===== config.mk =====
export PLATFORM = asap7
export DESIGN_NAME = sprite_state_bank
export DESIGN_NICKNAME = d
export VERILOG_FILES = /design/src/rtl/sprite_pkg.sv /design/src/rtl/sprite_collide_cmp.sv /design/src/rtl/sprite_state_bank.sv
export SDC_FILE = /design/constraint.sdc
export NUM_CORES = 1
export LEC_CHECK = 0
export ABC_AREA = 1
export BUFFER_PORTS_ARGS = -buffer_cell BUFx2_ASAP7_75t_R
export CORE_MARGIN = 1
export CORE_UTILIZATION = 55
export CORNER = WC
export DETAILED_ROUTE_END_ITERATION = 6
export GPL_TIMING_DRIVEN = 0
export HOLD_SLACK_MARGIN = 12.0
export PLACE_DENSITY = 0.83
export SLEW_MARGIN = 40
export SYNTH_ARGS = -nofsm -noshare
export SYNTH_HDL_FRONTEND = slang
export SYNTH_SLANG_ARGS = --single-unit

===== constraint.sdc =====
# times in ps, capacitances in fF
create_clock -name clk -period 375 [get_ports clk]
set_input_delay 37.5 -clock clk [delete_from_list [all_inputs] [get_ports clk]]
set_output_delay 37.5 -clock clk [all_outputs]
set_load 2 [all_outputs]

===== src/rtl/sprite_pkg.sv =====
// sprite_pkg: shared sprite entry type, dirty-state encoding and player index for sprite_state_bank
package sprite_pkg;
  localparam int X_W_DEF = 11;
  localparam int Y_W_DEF = 10;
  localparam int DIR_W_DEF = 4;
  localparam int PLAYER_ID = 0;
  typedef struct packed {
    logic [X_W_DEF-1:0] x;
    logic [Y_W_DEF-1:0] y;
    logic [DIR_W_DEF-1:0] dir;
  } sprite_t;
  typedef enum logic {IDLE, DIRTY} state_t;
endpackage


===== src/rtl/sprite_collide_cmp.sv =====
// sprite_collide_cmp: flags every sprite whose x/y equals the player's (used with SPRITE_COLLIDE_EN)
module sprite_collide_cmp
  import sprite_pkg::*;
#(
  parameter int N_SPRITES = 5,
  parameter int X_W = 11,
  parameter int Y_W = 10
) (
  input  logic [N_SPRITES*X_W-1:0] xs,
  input  logic [N_SPRITES*Y_W-1:0] ys,
  output logic [N_SPRITES-1:0]     hit
);
  for (genvar i = 0; i < N_SPRITES; i++) begin : g_cmp
    if (i == PLAYER_ID) begin : g_self
      assign hit[i] = 1'b0;
    end else begin : g_other
      assign hit[i] = xs[i*X_W +: X_W] == xs[PLAYER_ID*X_W +: X_W] &&
                      ys[i*Y_W +: Y_W] == ys[PLAYER_ID*Y_W +: Y_W];
    end
  end
endmodule


===== src/rtl/sprite_state_bank.sv =====
// sprite_state_bank: frame-synchronised double-buffered sprite state; SPRITE_COLLIDE_EN adds player collision outputs
module sprite_state_bank
  import sprite_pkg::*;
#(
  parameter int N_SPRITES = 5,
  parameter int X_W = 11,
  parameter int Y_W = 10,
  parameter int DIR_W = 4,
  parameter int ID_W = $clog2(N_SPRITES),
  parameter int FCNT_W = 16
) (
  input  logic              clk,
  input  logic              rst,
  input  logic              wr_valid,
  output logic              wr_ready,
  input  logic [ID_W-1:0]   wr_id,
  input  logic [X_W-1:0]    wr_x,
  input  logic [Y_W-1:0]    wr_y,
  input  logic [DIR_W-1:0]  wr_dir,
  input  logic              frame_sync,
  input  logic              freeze,
  input  logic [ID_W-1:0]   rd_id,
  output logic [X_W-1:0]    rd_x,
  output logic [Y_W-1:0]    rd_y,
  output logic [DIR_W-1:0]  rd_dir,
  output logic              committed,
  output logic [FCNT_W-1:0] frame_cnt,
`ifdef SPRITE_COLLIDE_EN
  output logic                 collide,
  output logic [N_SPRITES-1:0] collide_mask,
`endif
  output logic              wr_err
);
  typedef struct packed {
    logic [X_W-1:0]   x;
    logic [Y_W-1:0]   y;
    logic [DIR_W-1:0] dir;
  } ent_t;
  localparam logic [ID_W:0] N_L = (ID_W+1)'(N_SPRITES);
  ent_t shadow [N_SPRITES];
  ent_t active [N_SPRITES];
  ent_t rd_q;
  state_t state;
  logic wr_fire, wr_ok, rd_ok, commit;
  assign wr_ready = rst & ~frame_sync;
  assign wr_fire = wr_valid & wr_ready;
  assign wr_ok = {1'b0, wr_id} < N_L;
  assign rd_ok = {1'b0, rd_id} < N_L;
  assign commit = frame_sync & ~freeze & (state == DIRTY);
  assign rd_x = rd_q.x;
  assign rd_y = rd_q.y;
  assign rd_dir = rd_q.dir;
  // shadow takes game-logic writes; active copies the whole shadow on commit
  always_ff @(posedge clk or negedge rst) begin
    if (!rst) begin
      for (int i = 0; i < N_SPRITES; i++) begin
        shadow[i] <= '0;
        active[i] <= '0;
      end
    end else begin
      if (wr_fire && wr_ok) shadow[wr_id] <= '{x: wr_x, y: wr_y, dir: wr_dir};
      if (commit) for (int i = 0; i < N_SPRITES; i++) active[i] <= shadow[i];
    end
  end
  // dirty tracking, commit pulse, frame counter and sticky bad-id flag
  always_ff @(posedge clk or negedge rst) begin
    if (!rst) begin
      state <= IDLE;
      committed <= 1'b0;
      frame_cnt <= '0;
      wr_err <= 1'b0;
    end else begin
      state <= commit ? IDLE : (wr_fire && wr_ok) ? DIRTY : state;
      committed <= commit;
      frame_cnt <= frame_cnt + FCNT_W'(commit);
      wr_err <= wr_err | (wr_fire & ~wr_ok);
    end
  end
  // registered read of the active bank; out-of-range ids read as zero
  always_ff @(posedge clk or negedge rst) begin
    if (!rst) rd_q <= '0;
    else rd_q <= rd_ok ? active[rd_id] : '0;
  end
`ifdef SPRITE_COLLIDE_EN
  logic [N_SPRITES*X_W-1:0] xs;
  logic [N_SPRITES*Y_W-1:0] ys;
  logic [N_SPRITES-1:0] hit;
  // flatten shadow positions for the comparator array
  always_comb begin
    xs = '0;
    ys = '0;
    for (int i = 0; i < N_SPRITES; i++) begin
      xs[i*X_W +: X_W] = shadow[i].x;
      ys[i*Y_W +: Y_W] = shadow[i].y;
    end
  end
  sprite_collide_cmp #(.N_SPRITES(N_SPRITES), .X_W(X_W), .Y_W(Y_W)) u_cmp (
    .xs (xs),
    .ys (ys),
    .hit(hit)
  );
  // collision result captured from the bank being committed, held until the next commit
  always_ff @(posedge clk or negedge rst) begin
    if (!rst) begin
      collide <= 1'b0;
      collide_mask <= '0;
    end else if (commit) begin
      collide <= |hit;
      collide_mask <= hit;
    end
  end
`endif
endmodule


; ---- Word level (Yosys, flattened, before mapping)
; Index checks and enable logic that the tools add are counted.
; W data, S select, Z words.
[classes]
add_sub_neg = 1
magnitude_cmp = 5
mux = 9
bitwise_logic = 11
n_reduce_logical = 3
[ops]
columns = cell, n
row1 = $bwmux W125, 1
row2 = $mux W25, 4
row3 = $bmux W25 S3, 1
row4 = $demux W25 S3, 1
row5 = $add A16 B1 Y16, 1
row6 = $ge A4 B4 Y1 const B, 2
row7 = $not A3 Y4, 2
row8 = $lt A3 B3 Y1 const B, 2
row9 = $and A1 B1 Y1, 5
row10 = $lt A4 B1 Y1 const B, 1
row11 = $not A1 Y1, 3
row12 = $logic_and A1 B1 Y1, 2
row13 = $mux W1, 2
row14 = $reduce_bool A2 Y1, 1
row15 = $or A1 B1 Y1, 1
[word_totals]
regBits = 294
in_bits = 36
out_inout_bits = 44
wordCells = 66

; ---- Longest topological paths before layout
; Gate-level depths: netlist of the first run.
[depth]
ltp_word = 6
depth_mapped = 8
depth_no_buf = 8

; ---- Worst setup path after synthesis of the first run
; OpenSTA, ideal clock, no wires.
[synth_path]
path_type = flip-flop to flip-flop
start = register state
end = register frame_cnt[4]
setup_ps = 34.5
t_arrival_ps = 304.6
t_required_ps = 340.5
setup_slack_ps = 35.9
path_stages_with_launch = 6
path_buffers = 1
synth_period_minus_slack_ps = 339.1
cell_sequence = DFFASRHQNx1 > NOR3x2 > BUFx3 > NAND3x1 > NOR2x1 > XOR2x2
[synth_between]
elab_chain_len = 2
[synth_lines]
columns = element, line_no
row1 = "start, declared", sprite_state_bank.sv:43  ; state_t state;
row2 = "start signal, assigned", sprite_state_bank.sv:73  ; state <= commit ? IDLE : (wr_fire && wr_ok) ? DIRTY : state;
row3 = $and A1 B1 Y1, sprite_state_bank.sv:49  ; assign commit = frame_sync & ~freeze & (state == DIRTY);
row4 = $add A16 B1 Y16, sprite_state_bank.sv:75  ; frame_cnt <= frame_cnt + FCNT_W'(commit);
row5 = "end signal, assigned", sprite_state_bank.sv:75
row6 = "end, declared", sprite_state_bank.sv:27  ; output logic [FCNT_W-1:0] frame_cnt,
; Every way passes these cells.
; A chain may end at the register's enable or synchronous reset.

; ---- Final worst setup path of the first run
; Same ends and word-level chain as after synthesis.

==> results of run 1 <==
[cell type report]
type,count,area [um2],area share (%)
Buffer,73,8.019,3.339
Clock buffer,62,8.777,3.654
Inverter,59,2.697,1.123
Multi-Input combinational cell,755,73.96,30.80
Sequential cell,294,111.5,46.40
Tap cell,138,4.024,1.675
Tie cell,294,12.86,5.354
Timing Repair Buffer,219,18.39,7.655
[logic make-up (layout without fill, tap and decap cells)]
| family | Yosys count | in the layout |
|---|---|---|
| compound gates | 383 | 383 |
| xor+xnor | 11 | 11 |
| buf+inv | 132 | 413 |
| flops | 294 | 294 |
| other cells | 1 | 294 |
| simple gates | 361 | 361 |
[sequential cells by signal (all words and copies together) (netlist names)]
| register | count |
|---|---|
| committed | 1 |
| shadow | 125 |
| rd_x | 11 |
| rd_dir | 4 |
| rd_y | 10 |
| active | 125 |
| frame_cnt | 16 |
| wr_err | 1 |
| state | 1 |
[worst min path at each step]
stage | to | slack [ps] | depth (start not counted)
5_1_grt | shadow[58] | 15 | 5
6_report | shadow[36] | 21 | 5
4_1_cts | rd_dir[1] | 13 | 5
3_5_place_dp | committed | 41 | 1
2_1_floorplan | active[0] | 9 | 0
3_3_place_gp | rd_dir[2] | 81 | 2
[critical path, stage by stage (launching register included)]
cell	delay, ps
DFFASRHQNx1	113
NOR3x2	40
BUFx3	54
NAND3x2	35
NOR2x1	36
XOR2x2	56
[through the flow]
step / setup slack, ps / instances / hold slack (ps)
after global placement: -946.9 / 1691 / 80.84
after global routing: -5.984 / 1894 / 15.42
after CTS: 0.4286 / 1881 / 12.63
final: 7.676 / 1894 / 20.57
after detailed placement: -9.376 / 1698 / 40.75
after floorplan: 35.91 / 1475 / 9.252
[power groups by stage]
stage,clock (uW),sequential [uW],combinational [uW]
after floorplan,0,1200,440
final,582,1210,594
after global routing,606,1220,624
after global placement,0,1230,524
after CTS,581,1210,577
after detailed placement,0,1220,543
[cells in the mapped netlist (all sizes together)]
| cell type | instances |
|---|---|
| AND2 | 155 |
| NAND2 | 15 |
| XOR2 | 11 |
| AOI21 | 127 |
| OAI21 | 28 |
| BUF | 73 |
| NOR3 | 3 |
| DFFASRHQN | 294 |
| TIEHI | 1 |
| NAND3 | 7 |
| INV | 59 |
| AO21 | 201 |
| OR3 | 25 |
| OA21 | 27 |
| NOR2 | 146 |
| AND3 | 10 |
[routing by layer]
metal	track usage, %	up-vias
M1	-	4667
M2	28.28	7353
M6	0	0
M7	0	-
M5	1.943	0
M3	25.65	1094
M4	2.913	91
[repair_timing]
action / in CTS / in global routing
pin swaps: 1 / 1
setup buffers: 1 / 11
gates resized for setup: 4 / 16
hold buffers: 120 / 2
hold endpoints to repair: 311 / 3
endpoints found under the setup margin: 41 / 94
==> flow_metrics.tcl, run 1 <==
set metrics [dict create \
    status "finished clean" \
    wirelength_um 4268 \
    stdcell_area_um2 240.2 \
    synth_simple_gate_area_share_pct 16.97 \
    mostFrequentLayoutCells "294 x DFFASRHQNx1, 294 x TIEHIx1, 256 x BUFx2" \
    htree_levels 2 \
    setup_viol 0 \
    hold_class "input port to flop" \
    fin_worst_skew_ps 10.11 \
    r2r_setup_slack_ps 8 \
    timing.final.crit_share_pct 97.95 \
    fin_crit_ps 367.3 \
    fin_total_pwr_uw 2387 \
    first_pass_iters 4 \
    grt.overflow.total 0 \
    ioPinCount 80 \
    areaGrowthSynthToFinish_pct 22.73 \
    p_seq_share_pct 50.8 \
    wl_per_cell_um 2.253 \
    sw_frac_of_total_pct 28.81 \
    io_buffers 78 \
    max_slew.worst_pin.slew_ps 122.0 \
    crit_type "flop to flop" \
    cp-startpoint "state" \
    path_clk_slew_ps 22 \
    cts_tree "built" \
    maxCapViolations 0 \
    wl_m3_um 2220 \
    synth_area_um2 195.7 \
    combPwrFrac_pct 24.9 \
    core_um2 350.1 \
    leakagePower_uw 2.407 \
    critical_path_required_ps 478 \
    clkPwrFrac_pct 24.4 \
    vias 13205 \
    cts_buffers 37 \
    dpl_cell_area_um2 221.0 \
    nNetsFinal 1769 \
    grtUsageTotal_pct 12.01 \
    cts_sinks 294 \
    insertedDiodeCount 0 \
    die_h_um 20.86 \
    hold_start "wr_y[7]" \
    drt_iter0_markers 275 \
    grt_pass1_vias 12222 \
    wl_m2_um 1334 \
    ys_types 28 \
    reg2reg_to "frame_cnt[4]" \
    synth_top_area_cell "DFFASRHQNx1" \
    grt_max_degree 48 \
    cts_buffer_depth 3 \
    power_density_nw_per_um2 9937 \
    gp_congestion 0.6004 \
    dieArea_um2 435.2 \
    seq_area_frac_synth_pct 56.95 \
    root_buffer "BUFx4" \
    synth_area_leaders "DFFASRHQNx1 57%, AO21x1 7.6%, AOI21x1 7.6%" \
    crit_path_end "frame_cnt[4]" \
    fin_util_pct 68.60 \
    syn_inst 1182 \
    synthAdderAreaFrac_pct 0 \
    ys_seq_elements 294 \
    start_util_pct 55.90 \
    vias_per_cell 6.972 \
    synth.avg_cell_area_um2 0.1656 \
    fill_cells 1582 \
    wl_m4_um 622 \
    synthXorXnorAreaFrac_pct 0.9015 \
    cp-start-kind "flop" \
    worst_setup_path_end_kind "flop" \
    p_sw_uw 687.5 \
    peakVddDrop_v 0.003463 \
    clk_latency_ps 136 \
    synth_top_area_share_pct 56.95 \
    ant_nets 0 \
    grt_setup_unrepaired "true" \
    top_layer "M5" \
    setup_tns_ps 0 \
    max_slew_margin_pct 61.86 \
    drive_gt1_share_pct 33.60 \
    die_w_um 20.86 \
    hpwl_um 2904 \
    synth_compound_area_share_pct 19.86 \
    route.detailed.drc 0 \
    grt_pass1_wl_um 6612 \
    path_max_fanout 10 \
    maxSlewViolCount 0 \
    clock.fmax_mhz 2722 \
    synth_comb_area_leader "compound AO/OA/AOI/OAI gates" \
    yosysWarnings 1 \
    num_rows 69 \
    rr_startpoint "state" \
    arrival_ps 471 \
    reg2regPathDepth 5 \
    intPower_uw 1697 \
    finalHoldViolCount 0 \
]
Note: power is estimated with default switching activity, not from simulation.
==> run 2, diff against run 1 <==
Settings changed: ABC_AREA 1 to unset.
==> flow_metrics.tcl, run 2 <==
set metrics [dict create \
    status "finished, violations left" \
    violations "negative setup slack" \
    num_rows 69 \
    clk_latency_ps 141 \
    root_buffer "BUFx4" \
    ys_seq_elements 294 \
    finalHoldViolCount 0 \
    grt_setup_unrepaired "true" \
    reg2regPathDepth 4 \
    r2r_setup_slack_ps -30 \
    peakVddDrop_v 0.003419 \
    insertedDiodeCount 0 \
    core_um2 349.1 \
    path_max_fanout 5 \
    die_h_um 20.78 \
    maxSlewViolCount 0 \
    maxCapViolations 0 \
    fin_worst_skew_ps 12.49 \
    die_w_um 20.78 \
    yosysMostFrequentCell "DFFASRHQNx1" \
    use_m3_pct 26.39 \
    grt.overflow.total 0 \
    start_util_pct 55.57 \
    max_slew_margin_pct 58.04 \
    nNetsFinal 1835 \
    cts_buffers 36 \
    hpwl_um 2966 \
    path_clk_slew_ps 23 \
    grtUsageTotal_pct 12.21 \
    critical_path_required_ps 485 \
    dieArea_um2 431.8 \
    areaGrowthSynthToFinish_pct 23.79 \
    cts_tree "built" \
    ioPinCount 80 \
    vias 13584 \
    synth_area_leaders "DFFASRHQNx1 57%, AO21x1 7.8%, NAND2x1 5.7%" \
    top_regs "active (125), shadow (125), frame_cnt (16)" \
    power_density_nw_per_um2 10600 \
    wl_per_cell_um 2.204 \
    yosysWarnings 1 \
    timing.final.crit_share_pct 107.9 \
    drt_iter0_markers 335 \
    htree_levels 2 \
    final.setup.worst_slack_ps -29.60 \
    reg2reg_to "frame_cnt[15]" \
    io_buffers 76 \
    gp_congestion 0.5955 \
    first_pass_iters 4 \
    seq_area_frac_synth_pct 57.46 \
    clock.fmax_mhz 2472 \
    fin_crit_ps 404.6 \
    cp-startpoint "frame_cnt[2]" \
    grt_max_degree 76 \
    use_m2_pct 28.60 \
    ys.flop_type "DFFASRHQNx1" \
    arrival_ps 514 \
    synth_common_cells "294 x DFFASRHQNx1, 174 x AO21x1, 131 x INVx1, 127 x NAND2x1, 82 x OA21x2" \
    vias_per_cell 6.924 \
    worst_setup_path_end_kind "flop" \
    cts_sinks 294 \
    wirelength_um 4325 \
    grt_pass1_vias 12292 \
    synth_top_area_cell "DFFASRHQNx1" \
    leakagePower_uw 2.211 \
    ys_types 28 \
    cp-start-kind "flop" \
    synth_area_um2 194.0 \
    grt_pass1_wl_um 6674 \
    drive_gt1_share_pct 30.87 \
    ant_nets 0 \
    synth_top_area_share_pct 57.46 \
    route.detailed.drc 0 \
    top_usage_layer "M2" \
    async_reset_ff_share_pct 100.0 \
    hold_class "input port to asynchronous set/reset pin" \
    setup_tns_ps -100.2 \
    synth.avg_cell_area_um2 0.1566 \
    cts_buffer_depth 3 \
    fin_util_pct 68.78 \
    grtUsagem4_pct 2.174 \
    mostFrequentLayoutCells "294 x DFFASRHQNx1, 294 x TIEHIx1, 262 x BUFx2" \
    syn_inst 1239 \
    fill_cells 1673 \
    crit_type "flop to flop" \
    rr_startpoint "frame_cnt[2]" \
    max_slew.worst_pin.slew_ps 134.3 \
    setup_viol 5 \
]
==> run 2: changes by cell type in the layout (fill, tap and decap cells not counted), moves of 16 or more <==
| cell | before | now |
|---|---|---|
| BUFx3 | 22 | 38 |
| NAND2x1 | 15 | 125 |
| OR3x1 | 25 | 8 |
| NOR2x1 | 146 | 53 |
| AO21x2 | 30 | 0 |
| INVx1 | 53 | 127 |
| OAI21x1 | 28 | 2 |
| OAI22x1 | 0 | 25 |
| AND2x2 | 153 | 78 |
| AND3x1 | 6 | 77 |
| AOI21x1 | 127 | 72 |
| OA21x2 | 27 | 82 |
==> run 2: cell families after synthesis <==
family                    count (synthesis)  synth area share (%)
DFF                                     294                 57.46
other                                     1               0.02255
buffers and inverters                   213                 6.118
xor gates and xnor gates                 14                 1.180
AOI/OAI and AO/OA                       355                 18.49
and+or+nand+nor                         362                 16.73
==> run 2: power breakdown <==
group | total, uW | leakage (uW) | switching, uW | internal [uW]
logic | 741 | 1.33 | 330 | 410
clock network | 596 | 0.164 | 251 | 345
registers | 1210 | 0.720 | 170 | 1040
==> run 2: routing by layer <==
layer | vias to the layer above | routed length (um)
M2 | 7472 | 1366
M5 | 0 | 117
M6 | 0 | 0
M4 | 122 | 591
M1 | 4849 | -
M3 | 1141 | 2249
M7 | - | 0
==> run 2: repair_timing <==
action / CTS / global route
endpoints found under the setup margin: 244 / 128
setup buffers: 9 / 8
hold buffers: 128 / 1
endpoints found under the hold margin: 271 / 2
pin swaps: 2 / 5
==> run 2: worst max-delay path, stage by stage (launching register included) <==
cell and delay [ps]:
DFFASRHQNx1 107, OR4x1 73, OR4x2 86, OR5x1 85, XNOR2x1 21
==> run 2: area by class of cell <==
cell class	count	area [um2]	share of cell area, %
Multi-Input combinational cell	731	70.73	29.46
Tap cell	138	4.024	1.676
Timing Repair Buffer	229	19.07	7.942
Tie cell	294	12.86	5.356
Buffer	82	7.115	2.963
Inverter	131	5.788	2.411
Sequential cell	294	111.5	46.41
Clock inverter	3	0.2187	0.09108
Clock buffer	60	8.865	3.692
==> run 2: how the worst max path moves through the flow <==
stage,endpoint,slack [ps],cells after the start
after CTS,frame_cnt[15],-34,4
after floorplan,frame_cnt[15],-17,4
after global placement,shadow[119],-1104,6
after global routing,frame_cnt[15],-41,4
final,frame_cnt[15],-30,4
after detailed placement,shadow[120],-208,9
==> run 2: through the flow <==
step	area [um2]	hold WS [ps]	instances	total power (uW)	worst slack, ps
5_1_grt	240.1	12.26	1962	2619	-40.97
4_1_cts	238.6	14.49	1952	2523	-33.89
3_5_place_dp	219.1	44.59	1754	1893	-208.4
6_report	240.1	16.94	1962	2545	-29.60
2_1_floorplan	206.8	9.252	1532	1751	-16.92
3_3_place_gp	216.4	80.95	1746	1880	-1104
==> run 3, diff against run 2 <==
Settings changed: CORE_UTILIZATION 55 to 61, PLACE_DENSITY 0.83 to 0.9, RECOVER_POWER set to 50.
Clock period 375 ps to 430 ps, I/O delays scaled along.
==> flow_metrics.tcl, run 3 (synthesis results as in run 2) <==
set metrics [dict create \
    worst_setup_path_end_kind "flop" \
    critPathMostFrequentCell "BUFx2" \
    areaGrowthSynthToFinish_pct 20.66 \
    clk_latency_ps 141 \
    grt_pass1_vias 12698 \
    start_util_pct 62.21 \
    dp_slack_ps -31.93 \
    post_cts.repair.setup_buffers 0 \
    wl_m4_um 717 \
    clock.fmax_mhz 2376 \
    leakagePower_uw 2.070 \
    grt.overflow.total 0 \
    grt_pass1_wl_um 6715 \
    wl_per_cell_um 2.243 \
    max_slew_margin_pct -3.212 \
    hold_start "freeze" \
    final.setup.worst_slack_ps 9.068 \
    cp.depth 5 \
    ant_nets 0 \
    insertedDiodeCount 0 \
    cts_tree "built" \
    r2r_setup_slack_ps 9 \
    root_buffer "BUFx4" \
    grt_max_degree 49 \
    cts_buffer_depth 3 \
    setup_viol 0 \
    fin_crit_ps 420.9 \
    slowest_stage "DFFASRHQNx1" \
    hold_slack_ps 17.15 \
    wl_m3_um 2303 \
    violations "max-slew violations" \
    fin_util_pct 75.06 \
    critical_path_required_ps 530 \
    grt_setup_unrepaired "false" \
    max_slew.worst_pin.slew_ps 330.3 \
    dieArea_um2 393.3 \
    intPower_uw 1530 \
    timing.final.crit_share_pct 97.89 \
    hpwl_um 2964 \
    maxSlewViolCount 47 \
    dpl_cell_area_um2 219.1 \
    arrival_ps 521 \
    clkPwrFrac_pct 23.2 \
    wirelength_um 4323 \
    htree_levels 2 \
    crit_chain "OR3x1 > BUFx3 > BUFx2 > BUFx2 > AOI21x1" \
    cp.buffers_inverters 3 \
    wl_m2_um 1205 \
    power_density_nw_per_um2 9329 \
    combPwrFrac_pct 28.1 \
    nNetsFinal 1810 \
    first_pass_iters 4 \
    grtUsageTotal_pct 13.54 \
    top_regs "active (125), shadow (125), frame_cnt (16)" \
    fin_worst_skew_ps 11.37 \
    cts_sinks 294 \
    min_to "frame_cnt[11]" \
    die_w_um 19.83 \
    hold_class "input port to flop" \
    top_layer "M6" \
    maxCapViolations 0 \
    peakVddDrop_v 0.003079 \
    crit_family "buffers and inverters" \
    mostFrequentLayoutCells "294 x DFFASRHQNx1, 294 x TIEHIx1, 290 x BUFx2" \
    min_path_cells 5 \
    sw_frac_of_total_pct 29.82 \
    crit_type "flop to flop" \
    reg2reg_to "active[106]" \
    status "finished, violations left" \
    vias 13721 \
    reg2regPathDepth 5 \
    io_buffers 76 \
    cp-start-kind "flop" \
    gp_congestion 0.6078 \
    stdcell_area_um2 234.0 \
    cp_slowest_stage_delay_ps 109 \
    p_sw_uw 651.1 \
    die_h_um 19.83 \
    rr_startpoint "state" \
    vias_per_cell 7.120 \
    finalHoldViolCount 0 \
    path_max_fanout 10 \
    ioPinCount 80 \
    core_um2 311.8 \
    p_seq_share_pct 48.7 \
    drive_gt1_share_pct 29.38 \
    drt_iter0_markers 598 \
    route.detailed.drc 0 \
    path_clk_slew_ps 23 \
    num_rows 65 \
    cts_buffers 36 \
]
[run 3: what timing repair did]
item | CTS | global route
hold buffers | 119 | 2
setup endpoints to repair | 0 | 1
endpoints found under the hold margin | 316 | 3
[run 3: metrics by stage]
stage / setup TNS (ps) / power, uW / std cells
2_1_floorplan: 0 / 1528 / 1532
5_1_grt: 0 / 2241 / 1927
3_5_place_dp: -1297 / 1653 / 1745
3_3_place_gp: -277113 / 1636 / 1738
6_report: 0 / 2183 / 1927
4_1_cts: 0 / 2176 / 1925
[run 3: layout make-up]
cell class	instances	area, um2
sequential	294	111.5
timing repair buffer	204	14.90
clock buffer	59	8.588
tap	130	3.791
multi-input combinational	731	70.42
fill	1288	77.76
inverter	131	5.730
tie	294	12.86
buffer	82	6.153
clock inverter	2	0.1458
[run 3: tightest hold or removal path, stage by stage]
cell and delay [ps]:
BUFx2 21, OR2x4 38, OR4x2 36, OAI21x1 15, AND2x2 28
[run 3: worst max path at each step]
| stage | startpoint | to | slack, ps |
|---|---|---|---|
| 3_3_place_gp | rst | shadow[102] | -1035 |
| 2_1_floorplan | frame_cnt[0] | frame_cnt[14] | 36 |
| 6_report | state | active[106] | 9 |
| 3_5_place_dp | rst | shadow[102] | -32 |
| 4_1_cts | frame_cnt[0] | frame_cnt[14] | 15 |
| 5_1_grt | state | active[105] | 1 |
[run 3: metal layers]
| layer | track usage [%] | vias to the layer above |
|---|---|---|
| M4 | 2.742 | 116 |
| M5 | 2.360 | 2 |
| M1 | - | 4798 |
| M6 | 0 | 0 |
| M7 | 0 | - |
| M2 | 31.03 | 7485 |
| M3 | 29.91 | 1320 |
[run 3: power by group through the flow]
stage	logic (uW)	registers, uW	clock network [uW]
after floorplan	481	1050	0
after global placement	563	1070	0
after detailed placement	582	1070	0
after CTS	612	1060	503
after global routing	641	1070	525
final	613	1060	507
